==> config.mk <==
export PLATFORM = asap7
export DESIGN_NAME = irq_capture_encoder
export DESIGN_NICKNAME = d
export VERILOG_FILES = /design/src/rtl/irq_pkg.sv /design/src/rtl/irq_pri_sel.sv /design/src/rtl/irq_capture_encoder.sv
export SDC_FILE = /design/constraint.sdc
export NUM_CORES = 1
export LEC_CHECK = 0
export BUFFER_PORTS_ARGS = -buffer_cell BUFx2_ASAP7_75t_R
export CAP_MARGIN = 0
export CORE_MARGIN = 2
export CORE_UTILIZATION = 54
export CORNER = TC
export DETAILED_ROUTE_END_ITERATION = 10
export GPL_TIMING_DRIVEN = 0
export PLACE_DENSITY_LB_ADDON = 0.3
export SETUP_SLACK_MARGIN = 20.0
export SYNTH_ARGS = -nofsm -noshare
export SYNTH_HDL_FRONTEND = slang
export SYNTH_HIERARCHICAL = 1
export SYNTH_MINIMUM_KEEP_SIZE = 0
export SYNTH_SLANG_ARGS = --single-unit
==> constraint.sdc <==
# times in ps, capacitances in fF
create_clock -name clk -period 450 [get_ports clk]
set_input_delay 45 -clock clk [delete_from_list [all_inputs] [get_ports clk]]
set_output_delay 45 -clock clk [all_outputs]
set_load 1 [all_outputs]
==> src/rtl/irq_pkg.sv <==
// Shared sizing and types for the interrupt request capture / priority-encode path.
package irq_pkg;

  localparam int N               = 8;
  localparam int W               = 3;
  localparam int SYNC_STAGES_DEF = 2;

  typedef logic [W-1:0] irq_id_t;
  typedef logic [N-1:0] irq_vec_t;

endpackage

==> src/rtl/irq_pri_sel.sv <==
// Combinational highest-index-wins selector: reports whether any bit is set and its index.
module irq_pri_sel #(
  parameter int N = irq_pkg::N,
  parameter int W = irq_pkg::W
) (
  input  logic [N-1:0] vec,
  output logic         any,
  output logic [W-1:0] id
);
  import irq_pkg::*;

  // Ascending scan: the last set bit seen is the highest index, so it wins.
  always_comb begin
    any = 1'b0;
    id  = '0;
    for (int i = 0; i < N; i++) begin
      if (vec[i]) begin
        any = 1'b1;
        id  = W'(i);
      end
    end
  end

endmodule

==> src/rtl/irq_capture_encoder.sv <==
// Synchronises request lines, latches rising edges as sticky pending bits and presents the
// highest-priority unmasked pending request as a registered id on a valid/ready handshake.
module irq_capture_encoder #(
  parameter int N           = irq_pkg::N,
  parameter int W           = irq_pkg::W,
  parameter int SYNC_STAGES = irq_pkg::SYNC_STAGES_DEF
) (
  input  logic         clk,
  input  logic         rst,
  input  logic [N-1:0] req_in,
  input  logic [N-1:0] mask,
  input  logic         irq_ready,
  output logic         irq_valid,
  output logic [W-1:0] irq_id,
  output logic [N-1:0] pending,
  output logic [N-1:0] overrun
);
  import irq_pkg::*;

  logic [N-1:0] sync_q [SYNC_STAGES];
  logic [N-1:0] hist_q;
  logic [N-1:0] pend_q;
  logic [N-1:0] ovr_q;
  logic         vld_q;
  logic [W-1:0] id_q;

  logic [N-1:0] sync_out;
  logic [N-1:0] rise;
  logic [N-1:0] accept;
  logic [N-1:0] cand;
  logic [N-1:0] pend_d;
  logic [N-1:0] ovr_d;
  logic         fire;
  logic         sel_any;
  logic [W-1:0] sel_id;

  // Synchroniser chain and edge history
  always_ff @(posedge clk or posedge rst) begin
    if (rst) begin
      for (int k = 0; k < SYNC_STAGES; k++) sync_q[k] <= '0;
      hist_q <= '0;
    end else begin
      sync_q[0] <= req_in;
      for (int k = 1; k < SYNC_STAGES; k++) sync_q[k] <= sync_q[k-1];
      hist_q <= sync_out;
    end
  end

  assign sync_out = sync_q[SYNC_STAGES-1];
  assign rise     = sync_out & ~hist_q;
  assign fire     = vld_q & irq_ready;

  always_comb begin
    accept = '0;
    if (fire) accept[id_q] = 1'b1;
  end

  // A same-edge rise beats the accept clear; an overrun only counts when the bit survives.
  assign pend_d = rise | (pend_q & ~accept);
  assign ovr_d  = rise & pend_q & ~accept;

  // Candidates use the registered pending so same-edge rises wait one cycle to be presented.
  assign cand = pend_q & mask & ~accept;

  irq_pri_sel #(
    .N (N),
    .W (W)
  ) u_pri_sel (
    .vec (cand),
    .any (sel_any),
    .id  (sel_id)
  );

  // Pending / overrun state and the presented-id register
  always_ff @(posedge clk or posedge rst) begin
    if (rst) begin
      pend_q <= '0;
      ovr_q  <= '0;
      vld_q  <= 1'b0;
      id_q   <= '0;
    end else begin
      pend_q <= pend_d;
      ovr_q  <= ovr_d;
      if (!vld_q || fire) begin
        vld_q <= sel_any;
        if (sel_any) id_q <= sel_id;
      end
    end
  end

  assign irq_valid = vld_q;
  assign irq_id    = id_q;
  assign pending   = pend_q;
  assign overrun   = ovr_q;

endmodule

== Word level (Yosys, flattened, before mapping) ==
Cells that the tools add are included.
W data, S select, Z words.

* Register bits after elaboration: 44
* Bits of input ports: 19
* Word-level logic and storage cells: 41

* Magnitude comparators: 2
* Mux-type cells: 18
* Bitwise logic cells: 10
* Reduce and logical (&&, ||, !) cells: 4

{| class="wikitable"
|+ Operator list
! cell !! number
|-
| $and A8 B8 Y8 || 6
|-
| $not A8 Y8 || 2
|-
| $mux W3 || 4
|-
| $mux W1 || 10
|-
| $mux W8 || 1
|-
| $or A8 B8 Y8 || 1
|-
| $lt A3 B4 Y1 const B || 1
|-
| $mux W2 || 2
|-
| $demux W1 S3 || 1
|-
| $ge A3 B1 Y1 const B || 1
|-
| $reduce_and A2 Y1 || 1
|-
| $and A1 B1 Y1 || 1
|-
| $logic_and A1 B1 Y1 || 1
|-
| $logic_not A1 Y1 || 1
|-
| $logic_or A1 B1 Y1 || 1
|}

== Logic depth before layout (Yosys ltp) ==
Gate-level depths: netlist (run 1).

* Depth in word-level cells: 16
* Gate-level depth with buffers: 9
* Gate-level depth less buffers: 8

== By module ==
Netlist (run 1), hierarchy kept.

{| class="wikitable"
|+ Modules (own cells, without submodules)
! module !! instances !! cells an instance !! area an instance (um2) !! sequential area each (um2)
|-
| irq_capture_encoder || 1 || 133 || 23.824 || 16.680
|-
| irq_pri_sel || 1 || 10 || 0.904 || 0.000
|}

== Least setup slack after synthesis (run 1) ==
Ideal clock, no wire load.

* Path type: reg-to-reg
* Start: reg id_q[0], in the netlist irq_id[0]
* End: reg id_q[0], in the netlist irq_id[0]
* Library setup time: 18.9 ps
* Arrival: 317.4 ps
* Setup slack: 113.7 ps
* Cell stages (with the launch flop): 8
* Buffers on the path: 0
* Period minus slack after synthesis: 336.3 ps
* Cell sequence: DFFASRHQNx1 -> AND3x1 -> AO21x1 -> NOR2x1 -> OR4x1 -> OR5x1 -> OAI21x1 -> OA21x2

* Elaborated cells between the ends (all ways): 24
* Classes of those cells: order compare (2); mux (18); bitwise (2); reduce/logical (2)

{| class="wikitable"
|+ RTL lines
! item !! line !! source
|-
| start: declaration || irq_capture_encoder.sv:25 || <nowiki>logic [W-1:0] id_q;</nowiki>
|-
| start signal: assignment || irq_capture_encoder.sv:86 || <nowiki>if (sel_any) id_q <= sel_id;</nowiki>
|-
| $lt A3 B4 Y1 (implied by the code) / $ge A3 B1 Y1 (equally long branches) || irq_capture_encoder.sv:55 || <nowiki>if (fire) accept[id_q] = 1'b1;</nowiki>
|-
| $logic_and A1 B1 Y1 (implied by the code) || irq_capture_encoder.sv:55 ||
|-
| $mux W1 (implied by the code) || irq_capture_encoder.sv:55 ||
|-
| $demux W1 S3 (*) || irq_capture_encoder.sv:55 ||
|-
| $mux W8 (*) || irq_capture_encoder.sv:55 ||
|-
| $not A8 Y8 (*) || irq_capture_encoder.sv:63 || <nowiki>assign cand = pend_q & mask & ~accept;</nowiki>
|-
| $and A8 B8 Y8 (*) || irq_capture_encoder.sv:63 ||
|-
| named net cand[4] || irq_capture_encoder.sv:30 || <nowiki>logic [N-1:0] cand;</nowiki>
|-
| $mux W1 (*) (4 in series) || irq_pri_sel.sv:17 || <nowiki>if (vec[i]) begin</nowiki>
|-
| named net sel_any || irq_capture_encoder.sv:34 || <nowiki>logic sel_any;</nowiki>
|-
| $reduce_and A2 Y1 (no line) (*) || n/a ||
|}

The timed path passes the listed nets; every way through them passes the cells marked *.
A chain may end at the register's enable or synchronous reset.

== Worst setup path after layout (run 1) ==
* Start: reg id_q[0], in the netlist irq_id[0]
* End: reg id_q[1], in the netlist irq_id[1]

The elaborated chain is that of the path after synthesis.

==> impl_metrics.tcl, run 1 <==
set metrics [dict create \
    run_status "complete, no violations" \
    drt_wl_total_um 403 \
    m2_usage_pct 8.395 \
    busiest_layer "M3" \
    drv_slew 0 \
    cts_root_buffer "BUFx2" \
    die_x_um 10.77 \
    slew_headroom_pct 66.03 \
    synthFlopType "DFFASRHQNx1" \
    yosysSeqAreaShare_pct 67.45 \
    avgSynthCellArea_um2 0.1729 \
    grt_max_degree 27 \
    critPathCaptureType "flip-flop" \
    regArea_um2 16.68 \
    reg2reg_to "irq_id[1]" \
    timing.fmax_mhz 2742 \
    synth_area_um2 24.73 \
    cts.path.max_buffers 2 \
    rsz0062_at_grt "no" \
    m3_usage_pct 8.990 \
    drv_cap 0 \
    arrival_ps 403 \
    synth_cell_types 23 \
    place.gp.congestion 0.5255 \
    design.core.area_um2 43.39 \
    overflow 0 \
    synthArstFlopShare_pct 100.0 \
    hold_viol_final 0 \
    io_pins 39 \
    dp_hpwl_um 321.4 \
    reg2reg_depth 7 \
    routedWlPerCell_um 1.357 \
    r2r-start "irq_id[0]" \
    grt_first_pass_wirelength_um 666 \
    cts_buffers 5 \
    cts_setup_buffers 0 \
    syn-instance-count 143 \
    power_w 0.0002872 \
    ys_seq_elements 44 \
    finalNetCount 267 \
    fill_cells 224 \
    cts_tree "built" \
    cts_sinks 44 \
    row_count 24 \
    design_area_um2 32.91 \
    antenna_cells 0 \
    max-vdd-ir-drop_v 0.001968 \
    dr_wl_m4_um 46 \
    clock_latency_ps 54 \
    regToRegSetupSlack_ps 85 \
    drt-initial-drc-count 29 \
    required_ps 488 \
    placed_area_um2 31.03 \
    criticalPathCategory "reg -> reg" \
    worst_setup_path_start_kind "flip-flop" \
    hp-class "in -> async" \
    fin_crit_sh_pct 81.05 \
    via_per_inst 5.249 \
    ant_nets 0 \
    die_h_um 10.77 \
    multiInputGateArea_um2 5.642 \
    wl_m2_um 133 \
    crit_path_max_incr_delay_ps 94 \
    cp_slowest_cell "DFFASRHQNx1" \
    yosys_warnings 33 \
    cp_max_fo 7 \
    worstPathCellList "AND3x1 > AO21x1 > NOR2x1 > OR4x1 > OR5x1 > OAI21x1 > OA21x2" \
    syn_to_final_growth_pct 33.08 \
    final.setup.tns_ps 0 \
    setup_viol 0 \
    htreeDepth 2 \
    fin_crit_ps 364.7 \
    grt_pass1_vias 1467 \
    grt_usage_pct 4.595 \
    dr_wl_m3_um 191 \
    die_area_um2 115.9 \
    drtPass1Iterations 2 \
    dr_total_vias 1559 \
    grt_util_m4_pct 2.599 \
    leakage_nw 20.45 \
    start_util_pct 56.99 \
    final_util_pct 75.84 \
    drive_above_1_share_pct 34.94 \
    whs_ps 5.961 \
    drcViolationCount 0 \
    clk_pin_slew_ps 39 \
    power_density_nw_per_um2 8727 \
    portBuffers 38 \
    clock_skew_ps 5.259 \
    worst_pin_slew_ps 108.7 \
]
[critical path, delay by kind of cell, from the launching register on]
kind            cells  cell delay [ps]
compound gates      3               86
simple gates        4              167
flops               1               94
[report_power, final]
group | internal [W] | total (W) | switching, W
sequential | 0.000119 | 0.000129 | 0.00000919
combinational | 0.0000497 | 0.0000993 | 0.0000496
clock | 0.0000237 | 0.0000593 | 0.0000355
total | 0.000193 | 0.000287 | 0.0000943
[stage by stage]
| stage | std cells | setup WS [ps] |
|---|---|---|
| 2_1_floorplan | 186 | 113.7 |
| 3_3_place_gp | 272 | 94.49 |
| 3_5_place_dp | 273 | 94.13 |
| 6_report | 297 | 85.28 |
| 4_1_cts | 297 | 87.11 |
| 5_1_grt | 297 | 80.42 |
[layout make-up]
cell class / instances / share of cell area [%]
clock buffer: 7 / 1.949
buffer: 3 / 1.241
tap: 48 / 4.253
multi-input combinational: 53 / 17.15
sequential: 44 / 50.69
timing repair buffer: 55 / 12.67
inverter: 42 / 5.981
tie: 44 / 5.848
clock inverter: 1 / 0.2215
[registers in the layout (all words and copies together), names as in the netlist]
signal,count
hist_q,8
overrun,8
pending,8
sync_out,8
sync_q,8
irq_id,3
irq_valid,1
[kinds of logic after synthesis]
kind of cell | Yosys count | synth area share (%)
simple gates | 37 | 14.56
buf+inv | 45 | 9.552
compound gates | 16 | 8.255
flops | 44 | 67.45
other cells | 1 | 0.1769
[layer usage]
metal,vias to the layer above,part of all wire [%]
M7,-,0
M6,0,0
M5,0,7.9
M4,24,11
M3,94,47
M2,827,33
M1,614,-
[cell usage after synthesis, types with 3 or more instances]
cell type	n	share of area [%]
AND3x1	7	2.5
AND4x2	4	1.9
AO21x1	3	1.1
AO22x2	6	3.5
DFFASRHQNx1	44	67
INVx1	39	6.9
NAND2x1	8	2.8
NOR2x1	7	2.5
OA21x2	4	1.7
OR5x1	5	2.4
[cell usage in the layout, fill, tap and decap left out]
master,netlist,layout
BUFx2,0,60
DFFASRHQNx1,44,44
TIEHIx1,1,44
INVx1,39,38
NAND2x1,8,8
NOR2x1,7,7
AND3x1,7,7
AO22x2,6,6
OR5x1,5,5
OA21x2,4,4
AND4x2,4,4
AO21x1,3,3
BUFx6f,2,2
INVx2,1,2
OR4x2,2,2
AND4x1,2,2
INVx5,1,1
BUFx4f,1,1
OAI21x1,1,1
INVx4,1,1
AO31x2,1,1
BUFx10,0,1
INVx3,0,1
BUFx12,0,1
OR3x1,1,1
AO221x1,1,1
OR4x1,1,1
[worst max-delay path by stage]
| stage | end | slack, ps | start | cells after the start |
|---|---|---|---|---|
| 6_report | irq_id[1] | 85 | irq_id[0] | 7 |
| 5_1_grt | irq_id[2] | 80 | irq_id[0] | 7 |
| 4_1_cts | irq_id[2] | 87 | irq_id[0] | 7 |
| 3_5_place_dp | irq_id[0] | 94 | irq_id[0] | 7 |
| 3_3_place_gp | irq_id[1] | 94 | irq_id[0] | 7 |
| 2_1_floorplan | irq_id[0] | 114 | irq_id[0] | 7 |
[repair_timing]
action	4_1_cts	5_1_grt
hold buffers	16	0
resized for setup	0	0
hold endpoints to repair	8	0
No activity file was read; power rests on OpenSTA's default activity.
==> run 2, diff against run 1 <==
--- a/config.mk
+++ b/config.mk
@@ -8,7 +8,7 @@
 export BUFFER_PORTS_ARGS = -buffer_cell BUFx2_ASAP7_75t_R
 export CAP_MARGIN = 0
 export CORE_MARGIN = 2
-export CORE_UTILIZATION = 54
+export CORE_UTILIZATION = 49
 export CORNER = TC
 export DETAILED_ROUTE_END_ITERATION = 10
 export GPL_TIMING_DRIVEN = 0
==> constraint.sdc (replaced) <==
# times in ps, capacitances in fF
create_clock -name clk -period 310 [get_ports clk]
set_input_delay 31 -clock clk [delete_from_list [all_inputs] [get_ports clk]]
set_output_delay 31 -clock clk [all_outputs]
set_load 1 [all_outputs]
==> run 2 against run 1 <==
The run now ends with setup timing unresolved. Clock power is 41% higher. Critical path depth stayed put. Sequential cell count stayed put. Clock skew is 0.11 ps higher. Global-route usage is 0.13 points lower. Worst hold slack worse by 2.4 ps. First-iteration DRC count is 48% higher. Die area is 6.4% higher. Non-clock buffer count is 18 higher. Sequential power is 41% higher. Via count is 3.7% higher. Design area is 6.0% higher. Critical path type unchanged. Critical endpoint unchanged.
==> impl_metrics.tcl, run 2 (synthesized netlist as in run 1, its figures left out) <==
set metrics [dict create \
    clock_latency_ps 55 \
    worst_setup_path_start_kind "flip-flop" \
    cts.path.max_buffers 2 \
    grt_util_m4_pct 2.316 \
    cp_max_fo 6 \
    drive_above_1_share_pct 40.60 \
    preCtsSetupSlack_ps -34.83 \
    m3_usage_pct 8.840 \
    fin_crit_ps 333.5 \
    finalNetCount 285 \
    place.gp.congestion 0.5249 \
    start_util_pct 52.19 \
    hold_viol_final 0 \
    cp_slowest_cell "DFFASRHQNx1" \
    die_x_um 11.10 \
    crit_top_cell "OR5x1" \
    grt_usage_pct 4.462 \
    crit_path_start "irq_id[2]" \
    power_w 0.0004458 \
    row_count 25 \
    antenna_cells 0 \
    reg2reg_to "irq_id[1]" \
    finalWorstSetupSlack_ps -23.51 \
    place.detailed.instances 275 \
    dr_total_vias 1617 \
    cts_root_buffer "BUFx2" \
    run_status "finished with violations" \
    timing.fmax_mhz 2998 \
    hp-class "in -> async" \
    critPathCaptureType "flip-flop" \
    crit_path_max_incr_delay_ps 67 \
    leakage_nw 23.09 \
    drtPass1Iterations 3 \
    overflow 0 \
    dp_hpwl_um 322.7 \
    worst_pin_slew_ps 85.68 \
    arrival_ps 372 \
    drv_slew 0 \
    drt-initial-drc-count 43 \
    portBuffers 38 \
    die_area_um2 123.3 \
    grt_first_pass_wirelength_um 711 \
    slew_headroom_pct 73.23 \
    clock_skew_ps 5.373 \
    io_pins 39 \
    worstPathCellList "BUFx6f > OR5x1 > AND3x4 > OR4x1 > OR5x1 > OAI21x1 > OA21x2" \
    violations "setup timing" \
    rsz0062_at_grt "yes" \
    dr_wl_m4_um 42 \
    max-vdd-ir-drop_v 0.002943 \
    grt_max_degree 27 \
    drt_wl_total_um 434 \
    busiest_layer "M3" \
    setup_viol 3 \
    clk_pin_slew_ps 39 \
    wl_m2_um 148 \
    design.core.area_um2 47.39 \
    ant_nets 0 \
    fin_crit_sh_pct 107.6 \
    cts_sinks 44 \
    final_cells 316 \
    routedWlPerCell_um 1.373 \
    power_density_nw_per_um2 12780 \
    criticalPathCategory "reg -> reg" \
    r2r-start "irq_id[2]" \
    htreeDepth 2 \
    final_common_cell "BUFx2" \
    cts_tree "built" \
    layout_common_cells "68 x BUFx2, 44 x DFFASRHQNx1, 44 x TIEHIx1, 38 x INVx1, 8 x NAND2x1" \
    reg2reg_depth 7 \
    m2_usage_pct 8.553 \
    syn_to_final_growth_pct 41.09 \
    required_ps 348 \
    drv_cap 0 \
    regToRegSetupSlack_ps -24 \
    dr_wl_m3_um 218 \
    die_h_um 11.10 \
    via_per_inst 5.117 \
    drcViolationCount 0 \
    cts_buffers 5 \
    grt_pass1_vias 1570 \
]
run 2: cell count changes in the layout (fill, tap and decap cells not counted), sizes merged:
cell  change
BUF      +17
run 2: metrics by stage:
| stage | hold slack [ps] | cell area, µm² | util (%) | setup TNS, ps |
|---|---|---|---|---|
| final | 3.533 | 34.89 | 73.63 | -69.32 |
| after global routing | 1.675 | 34.89 | 73.63 | -88.46 |
| after CTS | 1.358 | 34.19 | 72.15 | -67.57 |
| after detailed placement | 36.51 | 31.20 | 65.85 | -103.3 |
| after global placement | 36.40 | 30.87 | 65.14 | -103.9 |
| after floorplan | 20.62 | 26.64 | - | -52.16 |
run 2: report_power, final:
group          total (W)  switching [W]  internal, W
sequential      0.000182     0.00000905     0.000173
combinational   0.000180      0.0000840    0.0000960
clock          0.0000835      0.0000519    0.0000316
run 2: layer usage:
layer,up-vias,share of wire [%]
M3,73,50
M2,871,34
M1,649,-
M7,-,0
M4,24,9.7
M5,0,6.0
M6,0,0
run 2: repair_timing:
item / in CTS / in global routing
endpoints found under the setup margin: 4 / 4
pin swaps: 8 / 1
hold buffers: 17 / 8
hold endpoints to repair: 26 / 8
resized for setup: 3 / 1
setup buffers: 8 / 1
run 2: worst max-delay path by stage:
stage,to,depth (start not counted)
final,irq_id[1],7
after global routing,irq_id[2],7
after CTS,irq_id[2],7
after detailed placement,irq_id[1],7
after global placement,irq_id[1],7
after floorplan,irq_id[0],7
run 2: layout make-up:
cell class | count | area [µm²]
sequential | 44 | 16.68
timing repair buffer | 73 | 5.817
fill | 243 | 12.50
clock inverter | 1 | 0.08748
inverter | 42 | 1.968
clock buffer | 6 | 0.5686
tie | 44 | 1.925
buffer | 3 | 0.4374
multi-input combinational | 53 | 5.949
tap | 50 | 1.458
run 2: worst max-delay path, delay by kind of cell, from the launching register on:
| family | cells | cell delay [ps] |
|---|---|---|
| buffers and inverters | 1 | 24 |
| DFF | 1 | 67 |
| AOI/OAI and AO/OA | 2 | 56 |
| and+or+nand+nor | 4 | 169 |
==> run 3, diff against run 2 <==
--- a/config.mk
+++ b/config.mk
@@ -13,6 +13,7 @@
 export DETAILED_ROUTE_END_ITERATION = 10
 export GPL_TIMING_DRIVEN = 0
 export PLACE_DENSITY_LB_ADDON = 0.3
+export REMOVE_ABC_BUFFERS = 1
 export SETUP_SLACK_MARGIN = 20.0
 export SYNTH_ARGS = -nofsm -noshare
 export SYNTH_HDL_FRONTEND = slang
==> run 3 against run 2 <==
The run still ends with setup timing unresolved. Design area down 1.0%. Clock skew down 0.15 ps. Global-route usage up 0.12 points. Cell count rose by 0.32%. Count of clock-buffer cells in the layout shrank 1. Worst setup slack lost 10 ps. Clock power is 9.3% lower. Critical path depth increased by 1. Worst hold slack better by 7.3 ps. Register-to-register slack got worse by 10 ps. Sequential cell count stayed put. Core utilization fell by 0.77 points. Critical path type unchanged. Critical endpoint is now irq_id[2]. Largest power group unchanged.
==> impl_metrics.tcl, run 3 (synthesized netlist as in run 1, its figures left out) <==
set metrics [dict create \
    clock_skew_ps 5.225 \
    critPathCaptureType "flip-flop" \
    die_x_um 11.10 \
    drtPass1Iterations 2 \
    dp_hpwl_um 319.2 \
    drv_cap 0 \
    max-vdd-ir-drop_v 0.002367 \
    path_buf_inv 1 \
    place.gp.congestion 0.5258 \
    arrival_ps 384 \
    portBuffers 38 \
    antenna_cells 0 \
    row_count 25 \
    rsz0062_at_grt "yes" \
    cp_slowest_cell "DFFASRHQNx1" \
    leakage_nw 22.35 \
    final_common_cell "BUFx2" \
    cp_max_fo 7 \
    whs_ps 10.83 \
    routedWlPerCell_um 1.382 \
    drv_slew 0 \
    die_h_um 11.10 \
    start_util_pct 52.19 \
    finalWorstSetupSlack_ps -33.48 \
    power_w 0.0004274 \
    htreeDepth 2 \
    fill_cells 263 \
    timing.fmax_mhz 2911 \
    final_util_pct 72.86 \
    grt_max_degree 31 \
    criticalPathCategory "reg -> reg" \
    regArea_um2 16.68 \
    layout_common_cells "69 x BUFx2, 44 x DFFASRHQNx1, 44 x TIEHIx1, 38 x INVx1, 9 x BUFx3" \
    grt_usage_pct 4.587 \
    cts_sinks 44 \
    setup_viol 4 \
    path_delay_family "simple AND/OR/NAND/NOR gates" \
    drt-initial-drc-count 75 \
    overflow 0 \
    worstPathCellList "BUFx6f > NAND2x2 > OR4x2 > AND3x4 > OR4x1 > OR5x1 > OAI21x1 > OA21x2" \
    io_pins 39 \
    worst_setup_path_start_kind "flip-flop" \
    drive_above_1_share_pct 40.82 \
    cts_root_buffer "BUFx2" \
    worst_pin_slew_ps 71.91 \
    hp-class "in -> reg" \
    clock_latency_ps 56 \
    slew_headroom_pct 77.53 \
    grt_first_pass_wirelength_um 720 \
    final.setup.tns_ps -103.9 \
    drcViolationCount 0 \
    syn_to_final_growth_pct 39.62 \
    crit_path_max_incr_delay_ps 66 \
    power_density_nw_per_um2 12380 \
    ant_nets 0 \
    violations "setup timing" \
    multiInputGateArea_um2 5.847 \
    hold_viol_final 0 \
    fin_crit_sh_pct 110.8 \
    run_status "finished with violations" \
    finalNetCount 285 \
    via_per_inst 5.246 \
    cts_buffers 5 \
    clk_pin_slew_ps 40 \
    cts_tree "built" \
    required_ps 351 \
    dr_total_vias 1663 \
    grt_pass1_vias 1576 \
    preCtsSetupSlack_ps -48.99 \
    cts.path.max_buffers 2 \
    die_area_um2 123.3 \
    fin_crit_ps 343.5 \
    drt_wl_total_um 438 \
    design.core.area_um2 47.39 \
]
[run 3: through the flow]
stage	area, µm²	std cells
floorplan	26.20	183
global placement	30.43	271
finish	34.53	317
global route	34.53	317
detailed placement	30.76	272
CTS	34.06	311
[run 3: power by group]
part | internal [W] | switching, W | total, W
clock network | 0.0000206 | 0.0000552 | 0.0000757
logic | 0.0000872 | 0.0000822 | 0.000169
registers | 0.000173 | 0.00000902 | 0.000182
[run 3: timing repair]
item                                    4_1_cts  5_1_grt
hold buffers                                 22        4
endpoints found under the hold margin        22        4
pin swaps                                     6        4
gates resized for setup                       4        0
setup buffers                                 9        2
endpoints found under the setup margin        4        4
gates cloned                                  0        0
[run 3: area by class of cell]
class | instances | share of cell area [%]
clock inverter | 3 | 0.6334
inverter | 42 | 5.701
multi-input combinational | 53 | 16.93
clock buffer | 5 | 1.056
tap | 50 | 4.223
timing repair buffer | 76 | 17.57
sequential | 44 | 48.31
tie | 44 | 5.574
[run 3: final timing paths]
path / start / slack (ps) / depth (start not counted) / to
min reg2reg: sync_q[15] / 40 / 1 / sync_out[7]
max reg2reg: irq_id[1] / -33 / 8 / irq_id[2]
min in group asynchronous: rst / 15 / 4 / sync_q[14]
max in group asynchronous: rst / 225 / 5 / overrun[0]
max: irq_id[1] / -33 / 8 / irq_id[2]
min: irq_ready / 11 / 3 / irq_valid
[run 3: layer usage]
layer	wire [µm]	up-vias	part of all wire, %	global-route usage [%]
M7	0	-	0	0
M4	51	24	12	2.805
M6	0	0	0	0
M5	23	0	5.3	1.978
M1	-	650	-	-
M2	149	902	34	8.926
M3	215	87	49	8.840
[run 3: tightest hold or removal path, cell delays in order]
cell and delay (ps):
BUFx2 21, INVx2 13, AO21x1 22
